===== src/rtl/light_phase_timer.sv =====
// Phase timer and pedestrian-request front end for the traffic light controller.
// Optional secs_left countdown output is enabled by defining LIGHT_PHASE_TIMER_SECS_LEFT_EN.
module light_phase_timer #(
  parameter int CLK_DIV       = 50_000_000,
  parameter int DIV_W         = 26,
  parameter int RED_SEC       = 6,
  parameter int GREEN_SEC     = 4,
  parameter int YELLOW_SEC    = 2,
  parameter int MIN_GREEN_SEC = 1
) (
  input  logic       clk,
  input  logic       reset,
  input  logic       red,
  input  logic       green,
  input  logic       yellow,
  input  logic       ped_button,
  output logic       max_r,
  output logic       max_g,
  output logic       max_y,
  output logic       pedestrian,
`ifdef LIGHT_PHASE_TIMER_SECS_LEFT_EN
  output logic [3:0] secs_left,
`endif
  output logic       sec_tick
);

  typedef enum logic [1:0] {PH_NONE, PH_R, PH_G, PH_Y} phase_t;

  localparam logic [DIV_W-1:0] DIV_LAST = DIV_W'(CLK_DIV - 1);
  localparam logic [3:0]       MIN_G    = 4'(MIN_GREEN_SEC);

  function automatic logic [3:0] dur_of(input phase_t p);
    case (p)
      PH_R:    dur_of = 4'(RED_SEC);
      PH_G:    dur_of = 4'(GREEN_SEC);
      PH_Y:    dur_of = 4'(YELLOW_SEC);
      default: dur_of = 4'd0;
    endcase
  endfunction

  phase_t           phase_d, phase_q;
  logic [DIV_W-1:0] div_q, div_d;
  logic [3:0]       elapsed_q, elapsed_d, dur_q;
  logic [1:0]       sync_q;
  logic             btn_q, req_q, req_d;
  logic             change, active, wrap, rise, out_of_g, ped_d;
  logic             max_r_d, max_g_d, max_y_d;

  // NOTE: every signal written here gets a default first, so no path can
  // leave it unassigned and infer a latch.
  always_comb begin
    phase_d = PH_NONE;
    case ({red, green, yellow})
      3'b100:  phase_d = PH_R;
      3'b010:  phase_d = PH_G;
      3'b001:  phase_d = PH_Y;
      default: phase_d = PH_NONE;
    endcase
  end

  always_comb begin
    change    = (phase_d != phase_q);
    active    = (phase_d != PH_NONE) && !change;
    wrap      = active && (div_q == DIV_LAST);
    dur_q     = dur_of(phase_q);
    div_d     = '0;
    elapsed_d = '0;
    if (active) begin
      div_d     = wrap ? '0 : div_q + DIV_W'(1);
      elapsed_d = (wrap && elapsed_q < dur_q) ? elapsed_q + 4'd1 : elapsed_q;
    end
    // Flags follow the next elapsed value so they rise together with the final tick.
    max_r_d = active && (phase_q == PH_R) && (elapsed_d == dur_q);
    max_g_d = active && (phase_q == PH_G) && (elapsed_d == dur_q);
    max_y_d = active && (phase_q == PH_Y) && (elapsed_d == dur_q);

    rise     = sync_q[1] && !btn_q;
    out_of_g = (phase_q == PH_G) && (phase_d != PH_G);
    req_d    = req_q;
    if (out_of_g)
      req_d = 1'b0;
    else if (rise && !change && (phase_q == PH_G || phase_q == PH_Y))
      req_d = 1'b1;
    ped_d = req_q && (phase_q == PH_G) && !change && (elapsed_q >= MIN_G);
  end

  // NOTE: sequential state uses non-blocking assignments so every register
  // samples the pre-edge values; reset is asynchronous and clears all state.
  always_ff @(posedge clk or posedge reset) begin
    if (reset) begin
      phase_q    <= PH_NONE;
      div_q      <= '0;
      elapsed_q  <= '0;
      sync_q     <= '0;
      btn_q      <= 1'b0;
      req_q      <= 1'b0;
      max_r      <= 1'b0;
      max_g      <= 1'b0;
      max_y      <= 1'b0;
      pedestrian <= 1'b0;
      sec_tick   <= 1'b0;
    end else begin
      phase_q    <= phase_d;
      div_q      <= div_d;
      elapsed_q  <= elapsed_d;
      sync_q     <= {sync_q[0], ped_button};
      btn_q      <= sync_q[1];
      req_q      <= req_d;
      max_r      <= max_r_d;
      max_g      <= max_g_d;
      max_y      <= max_y_d;
      pedestrian <= ped_d;
      sec_tick   <= wrap;
    end
  end

`ifdef LIGHT_PHASE_TIMER_SECS_LEFT_EN
  // A phase change clears elapsed, so the new phase starts at its full duration.
  always_ff @(posedge clk or posedge reset) begin
    if (reset)
      secs_left <= '0;
    else if (phase_d == PH_NONE)
      secs_left <= '0;
    else
      secs_left <= dur_of(phase_d) - elapsed_d;
  end
`endif

endmodule

===== config.mk =====
export PLATFORM = ihp-sg13g2
export DESIGN_NAME = light_phase_timer
export DESIGN_NICKNAME = d
export VERILOG_FILES = /design/src/rtl/light_phase_timer.sv
export SDC_FILE = /design/constraint.sdc
export NUM_CORES = 1
export LEC_CHECK = 0
export BUFFER_PORTS_ARGS = -buffer_cell sg13g2_buf_2
export CAP_MARGIN = 20
export CORE_MARGIN = 20
export CORE_UTILIZATION = 45
export DETAILED_ROUTE_END_ITERATION = 8
export GPL_ROUTABILITY_DRIVEN = 0
export PLACE_DENSITY_LB_ADDON = 0.1
export SKIP_CTS_REPAIR_TIMING = 1
export SLEW_MARGIN = 10
export SYNTH_ARGS = -nofsm -noshare
export SYNTH_HDL_FRONTEND = slang
export SYNTH_SLANG_ARGS = --single-unit
export TNS_END_PERCENT = 1

===== constraint.sdc =====
create_clock -name clk -period 1.55 [get_ports clk]
set_input_delay 0.155 -clock clk [delete_from_list [all_inputs] [get_ports clk]]
set_output_delay 0.155 -clock clk [all_outputs]
set_load 0.01 [all_outputs]

After elaboration in Yosys (flattened, before gate mapping)
Index checks and enable logic that the tools add are counted.
{"block": "word_totals", "regBits": 41, "input_bits": 6, "out_inout_bits": 5, "elab_cells": 54}
{"block": "classes", "n_addsub": 2, "magnitude_cmp": 2, "n_eq_ne": 10, "muxes": 8, "reduce_logical": 21}
{"operator": "$mux W26", "count": 2}
{"operator": "$add A26 B1 Y26 const B", "count": 1}
{"operator": "$eq A26 B26 Y1 const B", "count": 1}
{"operator": "$logic_and A1 B1 Y1", "count": 16}
{"operator": "$pmux W3 S3", "count": 1}
{"operator": "$mux W4", "count": 2}
{"operator": "$pmux W2 S3", "count": 1}
{"operator": "$add A4 B1 Y4 const B", "count": 1}
{"operator": "$eq A2 B2 Y1 const B", "count": 2}
{"operator": "$eq A4 B4 Y1", "count": 1}
{"operator": "$ge A4 B1 Y1 const B", "count": 1}
{"operator": "$lt A4 B4 Y1", "count": 1}
{"operator": "$reduce_bool A2 Y1", "count": 2}
{"operator": "$eq A3 B1 Y1 const B", "count": 1}
{"operator": "$eq A3 B2 Y1 const B", "count": 1}
{"operator": "$eq A3 B3 Y1 const B", "count": 1}
{"operator": "$eq A2 B1 Y1 const B", "count": 1}
{"operator": "$logic_not A1 Y1", "count": 2}
{"operator": "$mux W1", "count": 2}
{"operator": "$ne A2 B2 Y1", "count": 1}
{"operator": "$ne A2 B2 Y1 const B", "count": 1}
{"operator": "$logic_or A1 B1 Y1", "count": 1}

Logic depth before layout (Yosys ltp)
Gate-level depths: netlist (run 1).
{"block": "logic_depth", "word_depth": 11, "ltp_mapped": 7}

Worst setup path before layout (run 1)
OpenSTA, ideal clock, no wires.
{"block": "synth_path", "path_type": "register to register", "start": "register div_q[1]", "end": "register elapsed_q[1]", "setup_time_ns": 0.122, "arrival_time_ns": 1.226, "t_required_ns": 1.428, "setup_slack_ns": 0.202, "path_stages_with_launch": 7, "path_buffers": 1, "synth_period_minus_slack_ns": 1.348, "path_cell_list": "dfrbpq_1 -> and4_1 -> buf_4 -> and4_2 -> nand4_1 -> nor4_2 -> mux2_1"}
{"block": "synth_between", "elab_chain_cells": 5}
{"element": "from (decl)", "line_no": "42", "source": "logic [DIV_W-1:0] div_q, div_d;"}
{"element": "from (signal assigned)", "line_no": "104", "source": "div_q <= div_d;"}
{"element": "$eq A26 B26 Y1", "line_no": "64", "source": "wrap = active && (div_q == DIV_LAST);"}
{"element": "$logic_and A1 B1 Y1", "line_no": "64"}
{"element": "$logic_and A1 B1 Y1", "line_no": "70", "source": "elapsed_d = (wrap && elapsed_q < dur_q) ? elapsed_q + 4'd1 : elapsed_q;"}
{"element": "$mux W4", "line_no": "70"}
{"element": "$mux W4", "line_no": "68", "source": "if (active) begin"}
{"element": "via elapsed_d[1]", "line_no": "43", "source": "logic [3:0] elapsed_q, elapsed_d, dur_q;"}
{"element": "to (signal assigned)", "line_no": "105", "source": "elapsed_q <= elapsed_d;"}
{"element": "to (decl)", "line_no": "43"}
The timed path passes the listed nets, and every way through them passes these cells.
A chain may end at the register's enable or synchronous reset.

Final worst setup path (run 1)
{"block": "layout_path", "start": "register div_q[1]", "end": "register max_r"}
{"block": "layout_between", "elab_chain_cells": 7}
{"element": "$eq A26 B26 Y1", "line_no": "64"}
{"element": "$logic_and A1 B1 Y1", "line_no": "64"}
{"element": "$logic_and A1 B1 Y1", "line_no": "70"}
{"element": "$mux W4", "line_no": "70"}
{"element": "$mux W4", "line_no": "68"}
{"element": "$eq A4 B4 Y1", "line_no": "73", "source": "max_r_d = active && (phase_q == PH_R) && (elapsed_d == dur_q);"}
{"element": "$logic_and A1 B1 Y1", "line_no": "73"}
{"element": "via max_r_d", "line_no": "47", "source": "logic max_r_d, max_g_d, max_y_d;"}
{"element": "to (signal assigned)", "line_no": "109", "source": "max_r <= max_r_d;"}
{"element": "to (decl)", "line_no": "17", "source": "output logic max_r,"}
The timed path passes the listed nets, and every way through them passes these cells.

==> impl_metrics.env, run 1 <==
export IMPL_port_buffers=10
export IMPL_final_common_cell="nor2_1"
export IMPL_metal2_usage=0.114
export IMPL_cts_tree="done"
export IMPL_grtUsagemetal3=0.0769
export IMPL_synth_nets=224
export IMPL_grt_pass1_wl_mm=9.04
export IMPL_rows=23
export IMPL_post_dp_hpwl_mm=4.06
export IMPL_fin_skew_ns=0.00427
export IMPL_reg2reg_to="max_r$_DFF_PP0_"
export IMPL_cts_root_buf="buf_4"
export IMPL_ys_ff_latch=41
export IMPL_fp_dieH_um=132
export IMPL_clock_sinks=41
export IMPL_pwr_share_seq=0.730
export IMPL_drc=0
export IMPL_fin_crit_sh=0.933
export IMPL_avgRoutedWirePerCell_um=21.5
export IMPL_yosys_warnings=1
export IMPL_io_pins=11
export IMPL_clock_latency_ns=0.22
export IMPL_rsz0062_at_grt="no"
export IMPL_crit_start="div_q[1]$_DFF_PP0_"
export IMPL_r2r_start="div_q[1]$_DFF_PP0_"
export IMPL_final_setup_tns_ns=0
export IMPL_min_path_type="in -> reg"
export IMPL_fmax_ghz=0.691
export IMPL_drt_initial_drc_count=47
export IMPL_worst_slew_pin_slew_ns=0.341
export IMPL_via_per_inst=6.05
export IMPL_ant_nets=0
export IMPL_endpoint="max_r$_DFF_PP0_"
export IMPL_firstDrtPassIters=4
export IMPL_die_w_um=132
export IMPL_clk_pin_slew_worst_paths_ns=0.04
export IMPL_p_comb_frac=0.031
export IMPL_p_switching_mw=0.290
export IMPL_dieArea_um2=17300
export IMPL_relSlewSlack=0.864
export IMPL_max_stage_delay_ns=0.29
export IMPL_p_per_area_nw_per_um2=480
export IMPL_worstPathRequired_ns=1.64
export IMPL_finalMaxSlewViolations=0
export IMPL_r2r_setup_slack_ns=0.10
export IMPL_nWellTaps=0
export IMPL_syn_area_um2=3770
export IMPL_syn2layout_area_growth_pct=9.04
export IMPL_hold_start="green"
export IMPL_final_fill_count=470
export IMPL_leakage_nw=248
export IMPL_seq_area_um2=2010
export IMPL_grt_total_usage=0.0465
export IMPL_finalSetupViolations=0
export IMPL_clock_power_share=0.239
export IMPL_avgSynthCellArea_um2=17.3
export IMPL_cts_made_buffers=9
export IMPL_ys_seq_area_frac=0.532
export IMPL_crit_type="reg -> reg"
export IMPL_reg2reg_depth=5
export IMPL_cp_end_kind="flop"
export IMPL_status="complete, no violations"
export IMPL_drv_fanout=0
export IMPL_final_cell_mix="42 x nor2_1, 41 x dfrbpq_1, 20 x xnor2_1, 20 x inv_1, 13 x buf_2"
export IMPL_grt_max_degree=9
export IMPL_fin_cells=252
export IMPL_busiest_layer="Metal2"
export IMPL_netSwitchingFraction=0.147
export IMPL_cap_violations=0
export IMPL_use_metal4=0
export IMPL_clk_path_buf_depth=2
export IMPL_start_util=0.476
export IMPL_grt_pass1_vias=1620
export IMPL_drt_wl_total_mm=5.41
export IMPL_diodes=0
export IMPL_synthTopCellsByArea="dfrbpq_1 53%, nor2_1 8.1%, xnor2_1 7.7%, xor2_1 3.1%, nor3_1 2.6%"
export IMPL_p_int_mw=1.68
export IMPL_drive_above_1_share=0.107
export IMPL_synth_cell_types=29
export IMPL_synth_top_area_share=0.532
export IMPL_yosysTopAreaCell="dfrbpq_1"
export IMPL_antenna_found_initial=0
export IMPL_nNetsFinal=253
export IMPL_worstPathCellList="and4_1 > and4_2 > nand4_1 > o21ai_1 > a221oi_1"
export IMPL_htreeDepth=3
export IMPL_min_period_ns=1.45
export IMPL_finalHoldViolations=0
export IMPL_startpoint_type="flop"
export IMPL_dp_cells=235
export IMPL_vdd_drop_max_v=0.00534
export IMPL_multi_input_area_um2=1630
export IMPL_worstPathArrival_ns=1.53
export IMPL_num_vias=1524
export IMPL_crit_fanout=5
export IMPL_crit_slowest_cell="nand4_1"
export IMPL_overflow=0
export IMPL_core_um2=7930
export IMPL_postSynthCellCount=218
metal layers:
| metal | share of wire | wire length (µm) |
|---|---|---|
| Metal2 | 0.53 | 2860 |
| Metal3 | 0.47 | 2530 |
| Metal4 | 0.0041 | 22 |
| Metal5 | 0 | 0 |
synth_stat cells, drive strengths merged:
library cell  number
a21oi              5
o21ai              3
or3                2
or4                1
nor4               8
nor3              11
nor2b              2
nand3              8
dfrbpq            41
inv               13
nand2             12
a22oi              2
mux2               2
buf                8
nor2              42
nand3b             2
a21o               1
xnor2             20
nand2b             5
and2               3
and3               4
and4               6
xor2               8
a221oi             2
nand4              7
worst max-delay path, delay by kind of cell, from the launching register on:
kind | cells | cell delay (ns)
flops | 1 | 0.22
simple gates | 3 | 0.73
compound gates | 2 | 0.36
cells by family (layout without fill, tap and decap cells):
family,after synthesis,after routing,synth area share
XOR/XNOR,28,28,0.108
multiplexers,2,2,0.00962
AO/OA/AOI/OAI,13,13,0.0360
buffers and inverters,21,55,0.0404
flip-flops,41,41,0.532
AND/OR/NAND/NOR,113,113,0.274
how the worst min path moves through the flow:
stage / endpoint / slack (ns) / cells after the start
final: phase_q[0]$_DFF_PP0_ / 0.09 / 2
after global routing: phase_q[0]$_DFF_PP0_ / 0.08 / 2
after floorplan: sync_q[1]$_DFF_PP0_ / 0.18 / 0
after detailed placement: sync_q[1]$_DFF_PP0_ / 0.19 / 0
after global placement: sync_q[1]$_DFF_PP0_ / 0.19 / 0
after CTS: sync_q[0]$_DFF_PP0_ / 0.007 / 1
area by class of cell:
type | instances | share of cell area
repair buffers | 26 | 0.0578
clock buffers | 9 | 0.0317
inverters | 13 | 0.0172
multi-input cells | 156 | 0.396
flip-flops and latches | 41 | 0.488
clock inverters | 7 | 0.00926
per-stage QoR:
stage                     utilization  power (mW)  hold WS [ns]  instance area (µm²)  worst slack (ns)
after floorplan                     -        1.50         0.184                 3770             0.202
after global placement          0.494        1.52         0.189                 3910             0.139
after detailed placement        0.494        1.52         0.188                 3910             0.100
after CTS                       0.515        1.99       0.00684                 4080            0.0836
after global routing            0.519        2.03        0.0801                 4120           0.00894
final                           0.519        1.97        0.0942                 4120             0.103
state kept, by name, summed over array words and instances (netlist names), 2 cells and up:
| name | count |
|---|---|
| div_q | 26 |
| phase_q | 2 |
| sync_q | 2 |
| elapsed_q | 4 |
power groups by stage:
stage	sequential (mW)	combinational [mW]	clock [mW]
2_1_floorplan	1.46	0.0410	0
3_3_place_gp	1.46	0.0571	0
3_5_place_dp	1.46	0.0586	0
4_1_cts	1.44	0.0590	0.487
5_1_grt	1.44	0.0668	0.528
6_report	1.44	0.0604	0.472
(Power assumes the default switching activity.)
==> inputs of run 2 (changes only) <==
--- a/config.mk
+++ b/config.mk
@@ -12,6 +12,7 @@
 export DETAILED_ROUTE_END_ITERATION = 8
 export GPL_ROUTABILITY_DRIVEN = 0
 export PLACE_DENSITY_LB_ADDON = 0.1
+export SETUP_SLACK_MARGIN = 0.4
 export SKIP_CTS_REPAIR_TIMING = 1
 export SLEW_MARGIN = 10
 export SYNTH_ARGS = -nofsm -noshare
==> run 2 against run 1 <==
Setup slack improved by 0.18 ns; via count up 9.1%; sequential power about the same; first-iteration DRC count increased by 70%; non-clock buffer count rose by 18; count of clock-buffer cells in the layout unchanged; global-route usage increased by 0.23 points; largest power group unchanged; combinational power grew 6.6%; wire length up 11%; worst hold slack is essentially flat; total power about the same.
==> impl_metrics.env, run 2 (synthesis gave the netlist of run 1 again) <==
export IMPL_fmax_ghz=0.791
export IMPL_finalSetupViolations=0
export IMPL_fp_dieH_um=132
export IMPL_cap_violations=0
export IMPL_seq_area_um2=2020
export IMPL_worstPathRequired_ns=1.66
export IMPL_dieArea_um2=17300
export IMPL_multi_input_area_um2=1670
export IMPL_antenna_found_initial=0
export IMPL_hold_start="green"
export IMPL_cts_tree="done"
export IMPL_cts_root_buf="buf_4"
export IMPL_final_setup_tns_ns=0
export IMPL_reg2reg_depth=8
export IMPL_worstPathArrival_ns=1.38
export IMPL_finalMaxSlewViolations=0
export IMPL_clock_latency_ns=0.23
export IMPL_firstDrtPassIters=4
export IMPL_top_regs="div_q x26, elapsed_q x4"
export IMPL_via_per_inst=6.16
export IMPL_grt_max_degree=9
export IMPL_final_cell_mix="42 x nor2_1, 33 x dfrbpq_1, 26 x buf_1"
export IMPL_rows=23
export IMPL_status="complete, no violations"
export IMPL_nNetsFinal=271
export IMPL_min_to="phase_q[0]$_DFF_PP0_"
export IMPL_avgRoutedWirePerCell_um=22.2
export IMPL_fin_skew_ns=0.00512
export IMPL_clk_path_buf_depth=2
export IMPL_core_um2=7930
export IMPL_p_per_area_nw_per_um2=459
export IMPL_crit_fanout=6
export IMPL_final_fill_count=449
export IMPL_cp_end_kind="flop"
export IMPL_clock_sinks=41
export IMPL_fin_crit_sh=0.816
export IMPL_grt_total_usage=0.0489
export IMPL_largest_register_ff_count=26
export IMPL_vdd_drop_max_v=0.00279
export IMPL_min_path_type="in -> reg"
export IMPL_nWellTaps=0
export IMPL_largest_register="div_q"
export IMPL_drive_above_1_share=0.163
export IMPL_ant_nets=0
export IMPL_min_period_ns=1.26
export IMPL_post_dp_hpwl_mm=4.39
export IMPL_drc=0
export IMPL_syn2layout_area_growth_pct=14.0
export IMPL_worst_slew_pin_slew_ns=0.224
export IMPL_r2r_setup_slack_ns=0.29
export IMPL_dp_slack_ns=0.161
export IMPL_die_w_um=132
export IMPL_cts_made_buffers=9
export IMPL_finalHoldViolations=0
export IMPL_crit_type="reg -> reg"
export IMPL_start_util=0.476
export IMPL_rsz0062_at_grt="yes"
export IMPL_worstHoldPathCells=2
export IMPL_drv_fanout=0
export IMPL_diodes=0
export IMPL_num_vias=1663
export IMPL_clk_pin_slew_worst_paths_ns=0.04
export IMPL_drt_wl_total_mm=5.98
export IMPL_port_buffers=10
export IMPL_startpoint_type="flop"
export IMPL_grt_pass1_vias=1624
export IMPL_final_common_cell="nor2_1"
export IMPL_layout_setup_ws_ns=0.285
export IMPL_overflow=0
export IMPL_leakage_nw=241
export IMPL_htreeDepth=3
export IMPL_io_pins=11
export IMPL_r2r_start="div_q[0]$_DFF_PP0_"
export IMPL_grt_pass1_wl_mm=9.52
export IMPL_relSlewSlack=0.911
export IMPL_drt_initial_drc_count=80
export IMPL_reg2reg_to="div_q[19]$_DFF_PP0_"
==> run 2: changes by cell type in the layout (fill, tap and decap cells not counted), sizes merged <==
| cell | before | now |
|---|---|---|
| buf | 34 | 52 |
==> run 2: per-stage QoR <==
stage	cells	util	hold WS (ns)	area, µm²	power, mW
detailed placement	240	0.498	0.195	3950	1.52
finish	270	0.543	0.0945	4300	1.97
global placement	240	0.498	0.191	3950	1.52
CTS	256	0.519	0.00646	4120	1.99
global route	270	0.543	0.0773	4300	2.03
floorplan	218	-	0.184	3790	1.50
==> run 2: critical path: stages (launching register included) <==
cell,delay (ns)
dfrbpq_2,0.20
and4_1,0.18
buf_2,0.11
nand4_1,0.13
buf_2,0.13
buf_2,0.12
nor3_1,0.11
xnor2_1,0.12
nor2_1,0.04
==> run 2: routing by layer <==
metal   up-vias  routed length, µm  GRT usage
Metal5        -                  0          0
Metal4        0                110          0
Metal3       28               2570     0.0753
Metal2      764               3300      0.127
Metal1      871                  -          -
==> run 2: area by class of cell <==
| cell class | instances | share of cell area |
|---|---|---|
| Sequential cell | 41 | 0.470 |
| Timing Repair Buffer | 44 | 0.0868 |
| Clock inverter | 7 | 0.00885 |
| Multi-Input combinational cell | 156 | 0.387 |
| Inverter | 13 | 0.0164 |
| Clock buffer | 9 | 0.0304 |
==> run 2: how the worst max path moves through the flow <==
stage / from / to / slack [ns] / cells past startpoint
global route: div_q[7]$_DFF_PP0_ / elapsed_q[1]$_DFF_PP0_ / 0.22 / 6
global placement: div_q[18]$_DFF_PP0_ / elapsed_q[0]$_DFF_PP0_ / 0.15 / 6
floorplan: div_q[2]$_DFF_PP0_ / elapsed_q[0]$_DFF_PP0_ / 0.26 / 6
detailed placement: div_q[18]$_DFF_PP0_ / elapsed_q[1]$_DFF_PP0_ / 0.16 / 6
CTS: div_q[18]$_DFF_PP0_ / elapsed_q[1]$_DFF_PP0_ / 0.14 / 6
finish: div_q[0]$_DFF_PP0_ / div_q[19]$_DFF_PP0_ / 0.29 / 8
==> run 2: report_power, final <==
part | switching, mW | total (mW) | internal, mW
sequential | 0.00623 | 1.44 | 1.44
clock | 0.240 | 0.467 | 0.227
combinational | 0.0404 | 0.0644 | 0.0240
==> inputs of run 3 (changes only) <==
==> constraint.sdc (replaced) <==
create_clock -name clk -period 1.2 [get_ports clk]
set_input_delay 0.12 -clock clk [delete_from_list [all_inputs] [get_ports clk]]
set_output_delay 0.12 -clock clk [all_outputs]
set_load 0.01 [all_outputs]
==> run 3 against run 2 <==
Worst hold slack worse by 0.038 ns; sequential share of layout area down 2.7 points; total power up 30%; critical path type unchanged; largest cell class unchanged; highest routed layer unchanged.
==> impl_metrics.env, run 3 (synthesis gave the netlist of run 1 again) <==
export IMPL_drt_wl_total_mm=6.55
export IMPL_cap_violations=0
export IMPL_port_buffers=10
export IMPL_dieArea_um2=17300
export IMPL_overflow=0
export IMPL_final_common_cell="dfrbpq_1"
export IMPL_fp_dieH_um=132
export IMPL_post_dp_hpwl_mm=4.86
export IMPL_drive_above_1_share=0.246
export IMPL_clk_pin_slew_worst_paths_ns=0.04
export IMPL_worstPathRequired_ns=1.32
export IMPL_clk_path_buf_depth=2
export IMPL_total_power_mw=2.57
export IMPL_grt_max_degree=9
export IMPL_start_util=0.476
export IMPL_crit_start="div_q[0]$_DFF_PP0_"
export IMPL_vdd_drop_max_v=0.00377
export IMPL_ant_nets=0
export IMPL_drv_fanout=0
export IMPL_avgRoutedWirePerCell_um=23.4
export IMPL_grt_pass1_wl_mm=10.3
export IMPL_min_period_ns=1.20
export IMPL_nWellTaps=0
export IMPL_htreeDepth=3
export IMPL_cts_made_buffers=9
export IMPL_clock_sinks=41
export IMPL_clock_power_share=0.239
export IMPL_nNetsFinal=281
export IMPL_status="complete, no violations"
export IMPL_r2r_start="div_q[0]$_DFF_PP0_"
export IMPL_diodes=0
export IMPL_finalMaxSlewViolations=0
export IMPL_firstDrtPassIters=4
export IMPL_largest_register_ff_count=26
export IMPL_startpoint_type="flop"
export IMPL_core_um2=7930
export IMPL_cts_tree="done"
export IMPL_worstPathArrival_ns=1.31
export IMPL_crit_slowest_cell="dfrbpq_2"
export IMPL_num_vias=1705
export IMPL_grt_total_usage=0.0524
export IMPL_p_int_mw=2.18
export IMPL_crit_type="reg -> reg"
export IMPL_rows=23
export IMPL_final_cell_mix="35 x dfrbpq_1, 29 x buf_1, 27 x nor2_1"
export IMPL_leakage_nw=230
export IMPL_hold_start="green"
export IMPL_p_per_area_nw_per_um2=564
export IMPL_post_route_util=0.575
export IMPL_p_comb_frac=0.036
export IMPL_syn2layout_area_growth_pct=20.7
export IMPL_crit_fanout=5
export IMPL_fin_crit_sh=0.998
export IMPL_clock_latency_ns=0.23
export IMPL_fmax_ghz=0.835
export IMPL_io_pins=11
export IMPL_cts_root_buf="buf_4"
export IMPL_p_switching_mw=0.386
export IMPL_drt_initial_drc_count=68
export IMPL_final_fill_count=433
export IMPL_pwr_share_seq=0.724
export IMPL_min_path_type="in -> reg"
export IMPL_relSlewSlack=0.910
export IMPL_fin_skew_ns=0.00383
export IMPL_die_w_um=132
export IMPL_worstPathCellList="and4_1 > and4_2 > nand4_1 > buf_4 > nor4_2 > mux2_1"
export IMPL_netSwitchingFraction=0.150
export IMPL_finalSetupViolations=0
export IMPL_max_stage_delay_ns=0.19
export IMPL_worst_slew_pin_slew_ns=0.225
export IMPL_cp_end_kind="flop"
export IMPL_rsz0062_at_grt="yes"
export IMPL_largest_register="div_q"
export IMPL_grt_pass1_vias=1734
export IMPL_via_per_inst=6.09
export IMPL_finalHoldViolations=0
export IMPL_top_regs="div_q x26, elapsed_q x4"
export IMPL_drc=0
export IMPL_antenna_found_initial=0
## run 3: changes by cell type in the layout (fill, tap and decap cells not counted), sizes merged
cell / delta
buf: +10
## run 3: path summary, 6_finish.rpt
path / to / slack (ns) / cells after the start
setup / recovery: elapsed_q[1]$_DFF_PP0_ / 0.002 / 6
hold / removal: phase_q[0]$_DFF_PP0_ / 0.06 / 2
setup reg to reg: elapsed_q[1]$_DFF_PP0_ / 0.002 / 6
hold reg to reg: sync_q[1]$_DFF_PP0_ / 0.21 / 0
max in group asynchronous: elapsed_q[1]$_DFF_PP0_ / 0.59 / 4
min in group asynchronous: div_q[7]$_DFF_PP0_ / 0.23 / 2
## run 3: power by group through the flow
stage	logic (mW)	clock network, mW	registers (mW)
finish	0.0932	0.615	1.86
global route	0.103	0.689	1.86
CTS	0.0840	0.634	1.86
detailed placement	0.0835	0	1.88
global placement	0.0801	0	1.88
floorplan	0.0530	0	1.88
## run 3: per-stage QoR
stage	cell area (µm²)	worst slack, ns	hold WS, ns	TNS, ns	instances
2_1_floorplan	3790	-0.0887	0.152	-0.599	218
3_3_place_gp	4110	-0.00153	0.188	-0.00153	259
3_5_place_dp	4110	-0.0700	0.190	-0.365	259
4_1_cts	4280	-0.0665	-0.0353	-0.390	275
5_1_grt	4560	-0.0715	0.0516	-0.558	280
6_report	4560	0.00199	0.0564	0	280
## run 3: cell type report
type / count / area [µm²] / area share
Sequential cell: 41 / 2020 / 0.443
Clock inverter: 7 / 38.1 / 0.00836
Timing Repair Buffer: 54 / 548 / 0.120
Multi-Input combinational cell: 156 / 1750 / 0.384
Inverter: 13 / 70.8 / 0.0155
Clock buffer: 9 / 131 / 0.0287
## run 3: per-layer routing
metal   GRT usage  vias to the layer above  wire [µm]
Metal1          -                      891          -
Metal2      0.140                      778       3900
Metal3     0.0771                       36       2530
Metal4          0                        0        120
Metal5          0                        -          0
## run 3: critical path: cells and delay by family, from the launching register on
family                 cells  cell delay (ns)
AND/OR/NAND/NOR            4             0.58
flip-flops                 1             0.19
multiplexers               1             0.18
buffers and inverters      1             0.12
